==> config.mk <==
export PLATFORM = asap7
export DESIGN_NAME = seq_approx_array_divider
export DESIGN_NICKNAME = d
export VERILOG_FILES = /design/src/rtl/div_pkg.sv /design/src/rtl/div_row_sub.sv /design/src/rtl/seq_approx_array_divider.sv
export SDC_FILE = /design/constraint.sdc
export NUM_CORES = 1
export LEC_CHECK = 0
export ABC_AREA = 1
export BUFFER_PORTS_ARGS = -buffer_cell BUFx2_ASAP7_75t_R
export CAP_MARGIN = 20
export CORE_MARGIN = 0.5
export CORE_UTILIZATION = 53
export CORNER = WC
export DETAILED_ROUTE_END_ITERATION = 7
export PLACE_DENSITY = 0.76
export SETUP_SLACK_MARGIN = 5.0
export SYNTH_ARGS = -nofsm -noshare
export SYNTH_HDL_FRONTEND = slang
export SYNTH_SLANG_ARGS = --single-unit
==> constraint.sdc <==
# times in ps, capacitances in fF
create_clock -name clk -period 1398 [get_ports clk]
set_input_delay 279.6 -clock clk [delete_from_list [all_inputs] [get_ports clk]]
set_output_delay 279.6 -clock clk [all_outputs]
set_load 3 [all_outputs]
==> src/rtl/div_pkg.sv <==
// Shared types and helpers for the sequential approximate array divider.
// Holds the FSM state encoding, row-counter sizing and default row mask.
package div_pkg;

    typedef enum logic [1:0] {
        IDLE = 2'd0,
        BUSY = 2'd1,
        DONE = 2'd2
    } state_t;

    // Rows approximated by default: the two least significant quotient rows.
    localparam logic [7:0] DEF_APPROX_MASK = 8'b0000_0011;

    // Width of a counter that walks rows W-1 down to 0.
    function automatic int row_cnt_w(input int w);
        return (w <= 2) ? 1 : $clog2(w);
    endfunction

endpackage

==> src/rtl/div_row_sub.sv <==
// One restoring-array row: W-column borrow chain subtracting y from x.
// Columns below APPROX_COLS switch to the approximate cell when approx is set.
module div_row_sub #(
    parameter int W           = 8,
    parameter int APPROX_COLS = W
) (
    input  logic [W-1:0] x,
    input  logic [W-1:0] y,
    input  logic         approx,
    output logic [W-1:0] diff,
    output logic         bout
);

    logic br;

    // Ripple the borrow from column 0 upward, picking the cell per column.
    always_comb begin
        diff = '0;
        br   = 1'b0;
        for (int c = 0; c < W; c++) begin
            if (approx && (c < APPROX_COLS)) begin
                diff[c] = y[c];
                br      = ~x[c] & ~br;
            end else begin
                diff[c] = x[c] ^ y[c] ^ br;
                br      = (~x[c] & y[c]) | (~(x[c] ^ y[c]) & br);
            end
        end
        bout = br;
    end

endmodule

==> src/rtl/seq_approx_array_divider.sv <==
// Iterative restoring divider, one array row per clock, MSB row first.
// Optional macro DIV_ZERO_CHECK_EN short-circuits divide-by-zero to DONE.
module seq_approx_array_divider
    import div_pkg::*;
#(
    parameter int           W           = 8,
    parameter logic [W-1:0] APPROX_MASK = W'(DEF_APPROX_MASK),
    parameter int           APPROX_COLS = W
) (
    input  logic           clk,
    input  logic           rst_n,
    input  logic           in_valid,
    output logic           in_ready,
    input  logic [2*W-1:0] n,
    input  logic [W-1:0]   d,
    output logic           out_valid,
    input  logic           out_ready,
    output logic [W-1:0]   q,
    output logic [W-1:0]   r,
    output logic           ovf,
    output logic           dbz
);

    localparam int KW = row_cnt_w(W);

    state_t        state;
    logic [W-1:0]  dv;
    logic [W:0]    p;
    logic [W-2:0]  nlo;
    logic [KW-1:0] k;
    logic [KW-1:0] km1;
    logic          dbz_q;

    logic [W-1:0]  diff;
    logic          bout;
    logic          qbit;
    logic [W-1:0]  rem;
    logic          zero_div;

    div_row_sub #(
        .W          (W),
        .APPROX_COLS(APPROX_COLS)
    ) u_row (
        .x     (p[W-1:0]),
        .y     (dv),
        .approx(APPROX_MASK[k]),
        .diff  (diff),
        .bout  (bout)
    );

    // Resolve the current row's quotient bit and restored remainder.
    always_comb begin
        qbit = p[W] | ~bout;
        rem  = qbit ? diff : p[W-1:0];
        km1  = k - 1'b1;
    end

`ifdef DIV_ZERO_CHECK_EN
    assign zero_div = (d == '0);
`else
    assign zero_div = 1'b0;
`endif

    assign dbz = dbz_q;

    // Handshake FSM, row sequencing and all result registers.
    always_ff @(posedge clk or negedge rst_n) begin
        if (!rst_n) begin
            state     <= IDLE;
            in_ready  <= 1'b1;
            out_valid <= 1'b0;
            q         <= '0;
            r         <= '0;
            ovf       <= 1'b0;
            dbz_q     <= 1'b0;
            dv        <= '0;
            p         <= '0;
            nlo       <= '0;
            k         <= '0;
        end else begin
            case (state)
                IDLE: begin
                    if (in_valid && in_ready) begin
                        dv       <= d;
                        in_ready <= 1'b0;
                        if (zero_div) begin
                            q         <= '1;
                            r         <= n[W-1:0];
                            ovf       <= 1'b1;
                            dbz_q     <= 1'b1;
                            out_valid <= 1'b1;
                            state     <= DONE;
                        end else begin
                            p     <= n[2*W-1:W-1];
                            nlo   <= n[W-2:0];
                            k     <= KW'(W - 1);
                            q     <= '0;
                            ovf   <= (n[2*W-1:W] >= d);
                            dbz_q <= 1'b0;
                            state <= BUSY;
                        end
                    end
                end
                BUSY: begin
                    q[k] <= qbit;
                    if (k != '0) begin
                        p <= {rem, nlo[km1]};
                        k <= km1;
                    end else begin
                        r         <= rem;
                        out_valid <= 1'b1;
                        state     <= DONE;
                    end
                end
                DONE: begin
                    if (out_ready) begin
                        out_valid <= 1'b0;
                        in_ready  <= 1'b1;
                        state     <= IDLE;
                    end
                end
                default: begin
                    state     <= IDLE;
                    in_ready  <= 1'b1;
                    out_valid <= 1'b0;
                end
            endcase
        end
    end

endmodule
Word level (Yosys, flattened, before mapping)
Memories as Yosys holds them, arrays and structs flattened.
Cells that the tools add are included.
{"block": "op_classes", "n_eq_ne": 6, "n_lt_le_gt_ge": 4, "bitwise": 71, "muxes": 41, "addsub": 1, "n_reduce_logical": 12}
{"cell": "$not A1 Y1", "count": 26}
{"cell": "$mux W1", "count": 23}
{"cell": "$and A1 B1 Y1", "count": 22}
{"cell": "$mux W9", "count": 2}
{"cell": "$pmux W9 S2", "count": 1}
{"cell": "$mux W8", "count": 2}
{"cell": "$pmux W8 S2", "count": 1}
{"cell": "$xor A1 B1 Y1", "count": 15}
{"cell": "$reduce_and A3 Y1", "count": 4}
{"cell": "$bwmux W8", "count": 1}
{"cell": "$ge A8 B8 Y1", "count": 1}
{"cell": "$lt A3 B4 Y1 const B", "count": 2}
{"cell": "$ne A2 B2 Y1 const B", "count": 4}
{"cell": "$or A1 B1 Y1", "count": 8}
{"cell": "$mux W2", "count": 3}
{"cell": "$mux W3", "count": 2}
{"cell": "$pmux W1 S3", "count": 2}
{"cell": "$pmux W2 S3", "count": 1}
{"cell": "$pmux W3 S2", "count": 1}
{"cell": "$reduce_and A2 Y1", "count": 3}
{"cell": "$bmux W1 S3", "count": 1}
{"cell": "$demux W1 S3", "count": 1}
{"cell": "$ge A3 B1 Y1 const B", "count": 1}
{"cell": "$reduce_bool A3 Y1", "count": 1}
{"cell": "other kinds (6)", "count": 7}
{"block": "totals", "rom_bits": 8, "register_bits": 48, "n_memories": 1}
{"memory": "(no name shown)", "depth": 8, "word_bits": 1, "read_ports": 1, "rd_clocked_by_memory_dff": 0, "write_ports": 0, "line": "seq_approx_array_divider.sv:46", "rtl": ".approx(APPROX_MASK[k]),"}

Longest topological paths before layout
Gate-level depths: netlist (run 1).
{"block": "depth", "ltp_word": 29, "mapped_depth": 26, "depth_no_buf": 22}

Modules after synthesis
From an unflattened synthesis (run 1), not the netlist that was laid out.
{"block": "unflattened", "hier_cells": 358, "hier_area_um2": 46.335}
{"module": "seq_approx_array_divider", "area_per_inst_um2": 40.882, "instances": 1, "cells_per_inst": 303}
{"module": "div_row_sub", "area_per_inst_um2": 5.453, "instances": 1, "cells_per_inst": 55}

Least setup slack after synthesis (run 1)
No wires, ideal clock.
{"block": "synth_path", "path_type": "reg2reg", "from": "register k[2]", "to": "register p[5]", "slack_ps": 364.4, "arrival_time_ps": 996.8, "path_buffers": 4, "stages_incl_launch_ff": 26, "path_cell_list": "DFFASRHQNx1 AND2x2 BUFx3 BUFx2 AND3x1 AO21x1 FAx1 OA21x2 FAx1 OA211x2 BUFx2 FAx1 OAI21x1 FAx1 AO21x1 FAx1 AOI22x1 FAx1 INVx1 AND2x2 INVx1 NAND2x2 BUFx6f NAND2x2 AOI21x1 OAI21x1"}
{"block": "synth_between", "elab_chain_len": 29}
{"item": "start: declaration", "line": "seq_approx_array_divider.sv:30", "rtl": "logic [KW-1:0] k;"}
{"item": "start signal: assignment", "line": "seq_approx_array_divider.sv:96", "rtl": "k <= KW'(W - 1);"}
{"item": "start signal: assignment", "line": "seq_approx_array_divider.sv:108", "rtl": "k <= km1;"}
{"item": "$mem_v2 Z8 W1"}
{"item": "$mux W1 (not written as such)", "line": "seq_approx_array_divider.sv:46"}
{"item": "$mux W1", "line": "div_row_sub.sv:21", "rtl": "if (approx && (c < APPROX_COLS)) begin"}
{"item": "$and A1 B1 Y1 / $not A1 Y1 (equally long branches)", "line": "div_row_sub.sv:26, div_row_sub.sv:23"}
{"item": "$or A1 B1 Y1 / $and A1 B1 Y1 (equally long branches)", "line": "div_row_sub.sv:26, div_row_sub.sv:23"}
{"item": "$mux W1", "line": "div_row_sub.sv:21"}
{"item": "$and A1 B1 Y1 / $not A1 Y1 (equally long branches)", "line": "div_row_sub.sv:26, div_row_sub.sv:23"}
{"item": "$or A1 B1 Y1 / $and A1 B1 Y1 (equally long branches)", "line": "div_row_sub.sv:26, div_row_sub.sv:23"}
{"item": "[13 not listed]"}
{"item": "$and A1 B1 Y1 / $not A1 Y1 (equally long branches)", "line": "div_row_sub.sv:26, div_row_sub.sv:23"}
{"item": "$or A1 B1 Y1 / $and A1 B1 Y1 (equally long branches)", "line": "div_row_sub.sv:26, div_row_sub.sv:23"}
{"item": "$mux W1", "line": "div_row_sub.sv:21"}
{"item": "$not A1 Y1", "line": "seq_approx_array_divider.sv:53", "rtl": "qbit = p[W] | ~bout;"}
{"item": "$or A1 B1 Y1", "line": "seq_approx_array_divider.sv:53"}
{"item": "$mux W8", "line": "seq_approx_array_divider.sv:54", "rtl": "rem = qbit ? diff : p[W-1:0];"}
{"item": "$mux W9", "line": "seq_approx_array_divider.sv:106", "rtl": "if (k != '0) begin"}
{"item": "$pmux W9 S2", "line": "seq_approx_array_divider.sv:81", "rtl": "case (state)"}
{"item": "end signal: assignment", "line": "seq_approx_array_divider.sv:94", "rtl": "p <= n[2*W-1:W-1];"}
{"item": "end signal: assignment", "line": "seq_approx_array_divider.sv:107", "rtl": "p <= {rem, nlo[km1]};"}
{"item": "end: declaration", "line": "seq_approx_array_divider.sv:28", "rtl": "logic [W:0] p;"}
Parallel ways exist; a longest one is shown, timed or not. The select of a mux whose other input is x is not followed.
A chain may end at the register's enable or synchronous reset.

Worst setup path in the final report (run 1)
{"block": "layout_path", "from": "register k[1]", "to": "register p[2]"}
Same word-level chain as after synthesis.

==> results of run 1 <==
[final timing paths]
kind / slack, ps / cells after the start / start / end
setup / recovery: 275 / 22 / k[1] / p[2]
hold / removal: 79 / 1 / r[0] / r[0]
setup reg to reg: 275 / 22 / k[1] / p[2]
hold reg to reg: 79 / 1 / r[0] / r[0]
max in group asynchronous: 1020 / 2 / rst_n / dv[5]
min in group asynchronous: 191 / 1 / rst_n / nlo[4]
[metrics by stage]
step	util	worst slack (ps)	cell area, sq um	hold slack (ps)
floorplan	-	364	47.7	79.3
global placement	0.611	332	51.8	82.7
detailed placement	0.611	292	51.8	83.4
CTS	0.619	277	52.4	80.6
global route	0.619	235	52.4	81.8
finish	0.619	275	52.4	79.4
[final cells by class]
class / count / area share
clock buffers: 5 / 0.00695
clock inverters: 3 / 0.00528
inverters: 66 / 0.0553
multi-input cells: 216 / 0.439
flip-flops and latches: 48 / 0.347
well taps: 68 / 0.0378
tie cells: 49 / 0.0409
repair buffers: 49 / 0.0681
[sequential cells by signal, summed over array words and instances (netlist names)]
register and flops:
p 9, dv 8, q 8, r 8, nlo 7, k 3, state 2, in_ready 1
out_valid 1, ovf 1
[worst max-delay path: cells and delay by family (launching register included)]
family / cells / cell delay (ps)
AOI/OAI and AO/OA: 9 / 347
and+or+nand+nor: 5 / 290
adders and majority gates: 6 / 210
DFF: 1 / 150
buffers and inverters: 2 / 93
[cells in the mapped netlist (all sizes together) (2+ instances only)]
cell	instances	area, sq um
OA21	12	1.22
AND2	7	0.612
BUF	17	1.43
FA	7	1.43
AO21	41	3.59
NOR3	2	0.321
AO32	2	0.233
OAI22	3	0.437
NAND2	31	3.06
AOI21	19	2.22
OAI21	16	1.87
AOI22	6	0.875
NAND3	6	0.962
INV	66	2.90
AND3	19	1.66
NOR2	29	2.54
DFFASRHQN	48	18.2
AO22	4	0.525
OR3	4	0.350
[logic make-up after synthesis]
kind of cell | Yosys count | synth area share
buf+inv | 83 | 0.0949
xor+xnor | 2 | 0.00703
compound gates | 107 | 0.253
flops | 48 | 0.399
fa+ha+maj | 7 | 0.0313
other cells | 2 | 0.00192
simple gates | 100 | 0.213
[per-layer routing]
layer	wire length [um]	part of all wire	track usage
M7	0	0	0
M6	0	0	0
M5	16	0.020	0.0214
M4	77	0.095	0.0229
M3	396	0.49	0.191
M2	321	0.40	0.246
==> out/metrics.csv, run 1 <==
stage,metric,value,unit
layout,"most common cell after layout, fill and taps aside",INVx1,
floorplan,Die Wd,10.3,um
clock_tree,Clock Latency Late Sink,88,ps
detailed_routing,Initial DRT Pass Iterations,4,
logic_synthesis,count of cell types in the netlist,33,
logic_synthesis,post-synthesis sequential area ratio,0.399,
critical_path,crit path kind,reg -> reg,
detailed_routing,first-iteration detailed-routing DRC count,40,
run_status,status,finished clean,
layout,fillers,511,
detailed_routing,detailed-route via count,3110,
detailed_routing,Via-to-Cell Ratio,6.17,
logic_synthesis,async set or reset register ratio after synthesis,1.00,
critical_path,CP required,1457,ps
sta,min cycle time layout,1123,ps
critical_path,CP Capture Type,flip-flop,
floorplan,row cnt,34,
logic_synthesis,Synth Instances,349,
sta,Max Clk Rate,890,MHz
layout,most frequent cells in the layout,"INVx1, BUFx2, DFFASRHQNx1, TIEHIx1, AO21x1",
critical_path,"Arr. time, crit path",1182,ps
sta,TNS Setup,0,ps
layout,footprint of the multi-input gates,23.0,sq um
placed_design,routability cong.,0.544,
grt,vias in the first global route,2963,
critical_path,"Top cell by count, worst path",FAx1,
grt,first-pass GRT wire length,1.37,mm
clock_tree,"CTS clk-pin slew, worst paths",72,ps
run,max-cap viol count,0,
logic_synthesis,"Primary FF master, synth",DFFASRHQNx1,
detailed_routing,Avg WL per Cell,1.61,um
placed_design,I/O Buffers,46,
layout,Final nets,470,
floorplan,starting density of the core,0.538,
floorplan,Die ar.,106,sq um
logic_synthesis,Syn. warnings,1,
grt,largest net degree at the start of global routing,33,
grt,grt ovf,0,
critical_path,CP cell instances,NAND2x2 -> AO21x1 -> AND3x1 -> AO21x1 -> FAx1 -> OA21x2 -> FAx1 -> OA211x2 -> FAx1 -> OAI21x1 -> FAx1 -> AO21x1 -> FAx1 -> AOI22x1 -> FAx1 -> INVx1 -> AND2x2 -> INVx1 -> NAND2x2 -> NAND2x1 -> AOI21x1 -> OAI21x1,
floorplan,die span in y,10.3,um
sta,final worst-path cycle share,0.803,
layout,register area,18.2,sq um
logic_synthesis,Synth Cell Area,45.6,sq um
critical_path,worst-path fanout max,15,
sta,Final Hold Vio Count,0,
logic_synthesis,syn_area_per_cell,0.131,sq um
detailed_routing,WL final,811,um
layout,share of layout cells above drive strength 1,0.200,
worst_hold_path,Hold WC Path Type,reg -> reg,
critical_path,startpoint types,flip-flop,
placed_design,hpwl dp,642,um
grt,gr usage total,0.0979,
sta,Worst Clk Skew,9.20,ps
clock_tree,Root Buffer,BUFx2,
floorplan,# IOs,48,
clock_tree,CTS H-tree depth,2,
layout,Layout Cells excl Fill,504,
critical_path,slowest cell on the critical path,DFFASRHQNx1,
floorplan,Core Region,84.8,sq um
layout,Synth-to-Final Area Change,15.0,%
clock_tree,Max clock buf depth,2,
sta,Max Slew Vio Count,0,
clock_tree,Resized cells post-CTS,0,
clock_tree,Post-CTS Setup Inserts,0,
detailed_routing,Antenna Violating Nets Remaining,0,
logic_synthesis,synthesized flop and latch total,48,
placed_design,placed cells,496,
clock_tree,CTS Buf Count,5,
clock_tree,CTS tree,built,
sta,final setup fails,0,
sta,worst slew pin tran,257,ps
detailed_routing,# DRC,0,
clock_tree,Sink Count,48,
clock_tree,Hold Buf Count CTS,0,
sta,RSZ-0062 raised after global routing,false,
layout,Antenna Cells,0,
sta,worst slew margin relative to its limit,0.198,
critical_path,"Largest stage delay, worst path",150,ps
Power of run 1 is not shown: default switching activity piles up to over one toggle a cycle in this logic, so the estimate is an artifact.
==> inputs of run 2 (changes only) <==
--- a/config.mk
+++ b/config.mk
@@ -5,7 +5,7 @@
 export SDC_FILE = /design/constraint.sdc
 export NUM_CORES = 1
 export LEC_CHECK = 0
-export ABC_AREA = 1
+export ABC_AREA = 0
 export BUFFER_PORTS_ARGS = -buffer_cell BUFx2_ASAP7_75t_R
 export CAP_MARGIN = 20
 export CORE_MARGIN = 0.5
==> constraint.sdc (replaced) <==
# times in ps, capacitances in fF
create_clock -name clk -period 1090 [get_ports clk]
set_input_delay 218 -clock clk [delete_from_list [all_inputs] [get_ports clk]]
set_output_delay 218 -clock clk [all_outputs]
set_load 3 [all_outputs]
==> run 2 against run 1 <==
  * Synthesized cell count fell by 2.9%
  * Die area down 1.4%
  * Clock skew is 2.4 ps higher
  * First-iteration DRC count increased by 100%
  * Area after synthesis down 1.5%
  * Largest cell class unchanged
  * Highest routed layer unchanged
==> out/metrics.csv, run 2 <==
stage,metric,value,unit,change
critical_path,CP cell instances,NAND2x1 -> BUFx2 -> AO21x1 -> FAx1 -> AND2x2 -> AO21x1 -> FAx1 -> AO21x1 -> FAx1 -> NOR2x1 -> AO21x1 -> FAx1 -> AND2x2 -> AO21x1 -> FAx1 -> INVx1 -> OA21x2 -> FAx1 -> OA21x2 -> NAND2x2 -> OA21x2 -> AOI221x1,,
layout,fillers,475,,-7.0%
placed_design,hpwl dp,664,um,+3.3%
clock_tree,Max clock buf depth,2,,unchanged
layout,Final nets,455,,-3.2%
placed_design,Placed Instance Area,50.6,sq um,-2.4%
critical_path,FF-to-FF Start,k[2],,
detailed_routing,Via-to-Cell Ratio,6.64,,+7.7%
sta,Final Hold Vio Count,0,,unchanged
floorplan,die span in y,10.2,um,-0.69%
run,max-cap viol count,0,,unchanged
power,Sequential Power Share,0.303,,
clock_tree,Resized cells post-CTS,0,,unchanged
logic_synthesis,syn_area_per_cell,0.133,sq um,+1.4%
floorplan,Die ar.,104,sq um,-1.4%
detailed_routing,# DRC,0,,unchanged
logic_synthesis,Synth Cell Area,44.9,sq um,-1.5%
logic_synthesis,Synth Instances,339,,-2.9%
sta,min cycle time layout,1033,ps,-90.6 ps
critical_path,CP startpoint,k[2],,
sta,Max Clk Rate,968,MHz,+8.8%
critical_path,"Largest stage delay, worst path",140,ps,-10 ps
layout,footprint of the multi-input gates,22.2,sq um,-3.5%
clock_tree,Hold Buf Count CTS,0,,unchanged
worst_hold_path,Hold WC Path Type,reg -> reg,,
clock_tree,Sink Count,48,,unchanged
layout,"most common cell after layout, fill and taps aside",BUFx2,,
placed_design,I/O Buffers,46,,unchanged
sta,TNS Setup,0,ps,unchanged
layout,register area,18.2,sq um,unchanged
grt,grt ovf,0,,unchanged
logic_synthesis,dominant cells by area after synthesis,"DFFASRHQNx1, AO21x1, INVx1",,
sta,final worst-path cycle share,0.947,,+0.144
logic_synthesis,count of cell types in the netlist,34,,+3.0%
floorplan,Die Wd,10.2,um,-0.69%
clock_tree,Clock Latency Late Sink,89,ps,+2 ps
layout,share of layout cells above drive strength 1,0.278,,+0.0784
clock_tree,Root Buffer,BUFx2,,
critical_path,CP Capture Type,flip-flop,,
power,Lkg Pwr,0.432,uW,
power,clock share of power,0.068,,
critical_path,worst-path fanout max,19,,+4
power,Switch Pwr,131,uW,
layout,Synth-to-Final Area Change,14.2,%,
floorplan,# IOs,48,,unchanged
clock_tree,CTS Buf Count,5,,unchanged
layout,max reg flops,9,,unchanged
floorplan,starting density of the core,0.552,,+0.0143
power,Comb power frac,0.629,,
sta,RSZ-0062 raised after global routing,false,,
run_status,status,finished clean,,
floorplan,row cnt,33,,-2.9%
floorplan,Core Region,81.3,sq um,-4.1%
power,design internal power,174,uW,
critical_path,"Arr. time, crit path",1086,ps,-96 ps
grt,first-pass GRT wire length,1.40,mm,+1.7%
logic_synthesis,post-synthesis sequential area ratio,0.405,,+0.00621
clock_tree,CTS tree,built,,
layout,fin area,51.3,sq um,-2.2%
layout,most frequent cells in the layout,"BUFx2, INVx1, DFFASRHQNx1, TIEHIx1, AO21x1",,
logic_synthesis,synthesized flop and latch total,48,,unchanged
layout,most flop-heavy register,p,,
clock_tree,"CTS clk-pin slew, worst paths",71,ps,-2 ps
worst_hold_path,Hold Crit Start,r[7],,
power,Sw Ratio,0.429,,
sta,Worst Clk Skew,11.6,ps,+2.43 ps
sta,worst slew pin tran,268,ps,+11.5 ps
logic_synthesis,cell with the most instances after synthesis,INVx1,,
critical_path,"Top cell by count, worst path",FAx1,,
grt,largest net degree at the start of global routing,29,,-12%
logic_synthesis,synth cell count leaders,"INVx1, DFFASRHQNx1, AO21x1, OA21x2, NOR2x1",,
critical_path,startpoint types,flip-flop,,
detailed_routing,WL final,837,um,+3.2%
power,Max VDD drop,0.00153,V,
detailed_routing,Avg WL per Cell,1.72,um,+6.8%
clock_tree,Post-CTS Setup Inserts,0,,unchanged
logic_synthesis,"Primary FF master, synth",DFFASRHQNx1,,
sta,Max Slew Vio Count,0,,unchanged
grt,gr usage total,0.107,,+0.00894
layout,Antenna Cells,0,,unchanged
sta,worst slew margin relative to its limit,0.162,,-0.0359
clock_tree,CTS H-tree depth,2,,unchanged
detailed_routing,Initial DRT Pass Iterations,3,,-1
sta,final setup fails,0,,unchanged
critical_path,CP required,1144,ps,-313 ps
detailed_routing,detailed-route via count,3236,,+4.1%
critical_path,slowest cell on the critical path,DFFASRHQNx1,,
logic_synthesis,cell taking the most area after synthesis,DFFASRHQNx1,,
detailed_routing,first-iteration detailed-routing DRC count,80,,+100%
critical_path,crit path kind,reg -> reg,,
logic_synthesis,Syn. warnings,1,,unchanged
logic_synthesis,async set or reset register ratio after synthesis,1.00,,unchanged
grt,vias in the first global route,3018,,+1.9%
logic_synthesis,post-synth top area share,0.405,,+0.00621
placed_design,routability cong.,0.641,,+18%
critical_path,top cell family by delay on the critical path,compound AO/OA/AOI/OAI gates,,
critical_path,crit path buf inv count,2,,unchanged
power,Power Density,5950,mW/mm^2,
detailed_routing,Antenna Violating Nets Remaining,0,,unchanged
==> run 2: cell type report <==
type,instances,share of cell area
clock buffers,6,0.0111
clock inverters,2,0.00313
inverters,54,0.0463
multi-input cells,211,0.433
flip-flops and latches,48,0.355
well taps,66,0.0375
tie cells,49,0.0418
repair buffers,51,0.0725
==> run 2: logic make-up (layout without fill, tap and decap cells) <==
logic type,after synthesis,after routing,share of synthesized area
compound gates,112,112,0.276
xor+xnor,1,1,0.00357
fa+ha+maj,7,7,0.0318
buf+inv,78,113,0.0987
flops,48,48,0.405
other cells,2,49,0.00195
simple gates,91,91,0.183
==> run 2: worst register-to-register path, delay by kind of cell (launching register included) <==
family / cells / stage delay (ps)
compound gates: 9 / 392
simple gates: 5 / 188
fa+ha+maj: 6 / 185
flops: 1 / 140
buf+inv: 2 / 94
==> run 2: worst paths after layout <==
check	endpoint	depth (start not counted)	slack [ps]
max reg2reg	p[4]	22	57
min reg2reg	r[7]	1	81
min	r[7]	1	81
max in group asynchronous	in_ready	2	738
max	p[4]	22	57
min in group asynchronous	nlo[6]	1	134
==> run 2: through the flow <==
stage          total power (uW)  utilization  setup WS (ps)  cells  hold slack (ps)
2_1_floorplan               267            -           9.00    386             79.1
3_3_place_gp                282        0.622           92.8    479             82.2
3_5_place_dp                284        0.622           69.9    479             83.6
4_1_cts                     305        0.631           55.3    487             81.3
5_1_grt                     317        0.631           19.1    487             82.7
6_report                    305        0.631           57.4    487             80.8
==> run 2: per-layer routing <==
metal / routed length, um / track usage
M7: 0 / 0
M6: 0 / 0
M5: 15 / 0.0229
M4: 98 / 0.0245
M3: 405 / 0.206
M2: 319 / 0.272
==> run 2: power by group through the flow <==
stage	clock network (uW)	registers, uW	logic [uW]
CTS	21.0	92.3	191
global route	22.0	93.9	201
finish	20.7	92.5	192
detailed placement	0	93.7	191
floorplan	0	88.0	179
global placement	0	93.5	189
Note: power is estimated with default switching activity, not from simulation.
==> inputs of run 3 (changes only) <==
--- a/config.mk
+++ b/config.mk
@@ -12,8 +12,11 @@
 export CORE_UTILIZATION = 53
 export CORNER = WC
 export DETAILED_ROUTE_END_ITERATION = 7
+export GPL_ROUTABILITY_DRIVEN = 0
 export PLACE_DENSITY = 0.76
 export SETUP_SLACK_MARGIN = 5.0
 export SYNTH_ARGS = -nofsm -noshare
 export SYNTH_HDL_FRONTEND = slang
+export SYNTH_HIERARCHICAL = 1
+export SYNTH_MINIMUM_KEEP_SIZE = 0
 export SYNTH_SLANG_ARGS = --single-unit
==> run 3 against run 2 <==
  * Design area up 0.97%
  * Critical path type unchanged
  * Fmax down 1.5%
  * Critical path depth up 5
  * Worst setup slack worse by 16 ps
  * Final cell count up 2.3%
  * Flip-flop and latch count unchanged
  * Area after synthesis about the same
  * Count of clock-buffer cells in the layout up 1
  * Largest power group unchanged
==> out/metrics.csv, run 3 <==
stage,metric,value,unit,change
run_status,status,finished clean,,
critical_path,slowest cell on the critical path,DFFASRHQNx1,,
logic_synthesis,Synth Instances,341,,+0.59%
critical_path,"Largest stage delay, worst path",113,ps,-26 ps
grt,M3 Track Usage GR,0.193,,-0.0126
critical_path,reg2reg end,p[7],,
logic_synthesis,Synth Cell Area,44.9,sq um,about the same
logic_synthesis,post-synthesis sequential area ratio,0.405,,about the same
layout,Final nets,467,,+2.6%
layout,Antenna Cells,0,,unchanged
logic_synthesis,cell taking the most area after synthesis,DFFASRHQNx1,,
sta,hold_ws,84.3,ps,+3.52 ps
detailed_routing,first-iteration detailed-routing DRC count,49,,-39%
grt,first-pass GRT wire length,1.32,mm,-5.4%
logic_synthesis,largest family of logic cells by synthesized area,compound AO/OA/AOI/OAI gates,,
logic_synthesis,async set or reset register ratio after synthesis,1.00,,unchanged
power,Lkg Pwr,0.488,uW,+13%
power,Max VDD drop,0.00141,V,-7.6%
worst_hold_path,Hold Crit Start,out_valid,,
clock_tree,CTS tree,built,,
detailed_routing,Avg WL per Cell,1.61,um,-6.5%
logic_synthesis,Compound-Gate Fraction of Synth Area,0.272,,-0.00431
detailed_routing,Antenna Violating Nets Remaining,0,,unchanged
clock_tree,Hold Buf Count CTS,0,,unchanged
layout,most flop-heavy register,p,,
critical_path,top cell family by delay on the critical path,compound AO/OA/AOI/OAI gates,,
sta,final setup fails,0,,unchanged
logic_synthesis,dominant cells by area after synthesis,"DFFASRHQNx1, AO21x1, INVx1",,
detailed_routing,Initial DRT Pass Iterations,4,,+1
clock_tree,Sink Count,48,,unchanged
critical_path,crit path buf inv count,3,,+1
critical_path,CP Capture Type,flip-flop,,
grt,largest net degree at the start of global routing,27,,-6.9%
logic_synthesis,synth cell count leaders,"INVx1, AO21x1, DFFASRHQNx1, OA21x2, AND2x2",,
critical_path,startpoint types,flip-flop,,
floorplan,row cnt,33,,unchanged
placed_design,hpwl dp,616,um,-7.2%
logic_synthesis,post-synthesis simple-gate area fraction,0.153,,-0.0299
critical_path,r2r setup slk,41,ps,-16 ps
grt,vias in the first global route,2925,,-3.1%
clock_tree,CTS H-tree depth,2,,unchanged
logic_synthesis,syn_area_per_cell,0.132,sq um,-0.55%
detailed_routing,# DRC,0,,unchanged
grt,gr usage total,0.100,,-0.00660
logic_synthesis,XOR/XNOR Fraction of Synth Area,0.0178,,+0.0143
floorplan,starting density of the core,0.553,,about the same
layout,max reg flops,9,,unchanged
detailed_routing,detailed-route via count,3216,,-0.62%
logic_synthesis,Syn. warnings,33,,+32
clock_tree,Max clock buf depth,2,,unchanged
clock_tree,Root Buffer,BUFx2,,
placed_design,Placed Instance Area,50.8,sq um,+0.40%
power,Power Density,5200,mW/mm^2,-13%
sta,Max Clk Rate,954,MHz,-1.5%
critical_path,FF-to-FF Start,k[2],,
layout,most frequent cells in the layout,"INVx1, BUFx2, AO21x1",,
critical_path,CP required,1174,ps,+31 ps
logic_synthesis,adder-cell share of the synthesized area,0.0376,,+0.00583
floorplan,Die ar.,104,sq um,about the same
critical_path,worst reg-to-reg path cell count,27,,+23%
worst_hold_path,hold path endpoint,out_valid,,
sta,Worst Clk Skew,8.96,ps,-2.67 ps
sta,worst slew pin tran,243,ps,-25.4 ps
layout,Synth-to-Final Area Change,15.2,%,
clock_tree,"CTS clk-pin slew, worst paths",65,ps,-6 ps
critical_path,crit path kind,reg -> reg,,
critical_path,"Arr. time, crit path",1133,ps,+47 ps
sta,min cycle time layout,1049,ps,+16.0 ps
grt,GR Util M2,0.257,,-0.0146
sta,worst slew margin relative to its limit,0.242,,+0.0795
critical_path,CP startpoint,k[2],,
layout,fin area,51.8,sq um,+0.97%
logic_synthesis,"Primary FF master, synth",DFFASRHQNx1,,
logic_synthesis,synthesized flop and latch total,48,,unchanged
critical_path,worst-path fanout max,6,,-13
logic_synthesis,cell with the most instances after synthesis,INVx1,,
logic_synthesis,count of cell types in the netlist,39,,+15%
placed_design,I/O Buffers,46,,unchanged
floorplan,Die Wd,10.2,um,about the same
sta,Max Slew Vio Count,0,,unchanged
worst_hold_path,Hold WC Path Type,reg -> reg,,
clock_tree,CTS Buf Count,5,,unchanged
floorplan,# IOs,48,,unchanged
floorplan,Core Region,81.3,sq um,unchanged
sta,final worst-path cycle share,0.962,,+0.0147
grt,M4 track demand over resource,0.0217,,-0.00281
clock_tree,Clock Latency Late Sink,84,ps,-5 ps
sta,RSZ-0062 raised after global routing,false,,
worst_hold_path,hold depth,1,,unchanged
detailed_routing,Via-to-Cell Ratio,6.46,,-2.8%
grt,GRT busiest layer,M2,,
critical_path,"Top cell by count, worst path",FAx1,,
floorplan,die span in y,10.2,um,about the same
run,max-cap viol count,0,,unchanged
logic_synthesis,post-synth top area share,0.405,,about the same
layout,share of layout cells above drive strength 1,0.343,,+0.0647
detailed_routing,WL final,800,um,-4.4%
grt,grt ovf,0,,unchanged
sta,Final Hold Vio Count,0,,unchanged
-- run 3: cell types whose count changed in the layout (fill, tap and decap cells not counted), sizes merged, moves of 5 or more --
| cell | previous run | this run |
|---|---|---|
| OA21 | 19 | 24 |
| INV | 56 | 65 |
| AOI21 | 11 | 2 |
| AND3 | 13 | 2 |
| OR3 | 17 | 11 |
| AO21 | 37 | 58 |
-- run 3: what timing repair did --
action / CTS / global route
endpoints found under the setup margin: 0 / 8
resized for setup: 0 / 1
setup buffers: 0 / 2
endpoints found under the hold margin: 0 / 0
-- run 3: final cells by class --
type	count	area, sq um
timing repair buffer	54	3.94
clock buffer	7	0.642
sequential	48	18.2
inverter	65	3.02
multi-input combinational	209	21.9
tie	49	2.14
tap	66	1.92
fill	525	29.5
-- run 3: worst max-delay path by stage --
stage | to | slack [ps] | cells after the start
finish | p[7] | 41 | 27
global route | p[6] | 5 | 28
CTS | p[4] | 12 | 27
detailed placement | p[3] | 24 | 27
global placement | p[4] | 37 | 27
floorplan | p[6] | -12 | 31
-- run 3: through the flow --
stage / setup TNS, ps / total power [uW] / utilization / instances / setup slack (ps)
finish: 0 / 269 / 0.637 / 498 / 41.4
global route: 0 / 280 / 0.637 / 498 / 5.03
detailed placement: 0 / 247 / 0.624 / 487 / 23.7
global placement: 0 / 244 / 0.624 / 487 / 37.1
floorplan: -38.2 / 233 / - / 388 / -12.2
CTS: 0 / 266 / 0.632 / 494 / 12.1
-- run 3: kinds of logic (layout without fill, tap and decap cells) --
group           count (synthesis)  count (layout)
compound gates                119             119
xor+xnor                        5               5
fa+ha+maj                       9               9
buf+inv                        84             126
flops                          48              48
other cells                     2              49
simple gates                   74              76
-- run 3: worst reg2reg max path: cells and delay by family (launching register included) --
kind,cells,stage delay [ps]
AOI/OAI and AO/OA,13,475
adders and majority gates,7,233
buffers and inverters,3,58
DFF,1,113
and+or+nand+nor,4,171
-- run 3: metal layers --
metal,part of all wire,wire length [um]
M2,0.39,315
M3,0.48,384
M4,0.11,88
M5,0.015,12
M6,0,0
M7,0,0
-- run 3: power by group --
group          leakage [uW]  internal, uW  switching, uW  total [uW]
clock               0.00990          7.41           12.3        19.7
sequential            0.111          65.9           12.9        78.9
combinational         0.367          81.0           89.1         170
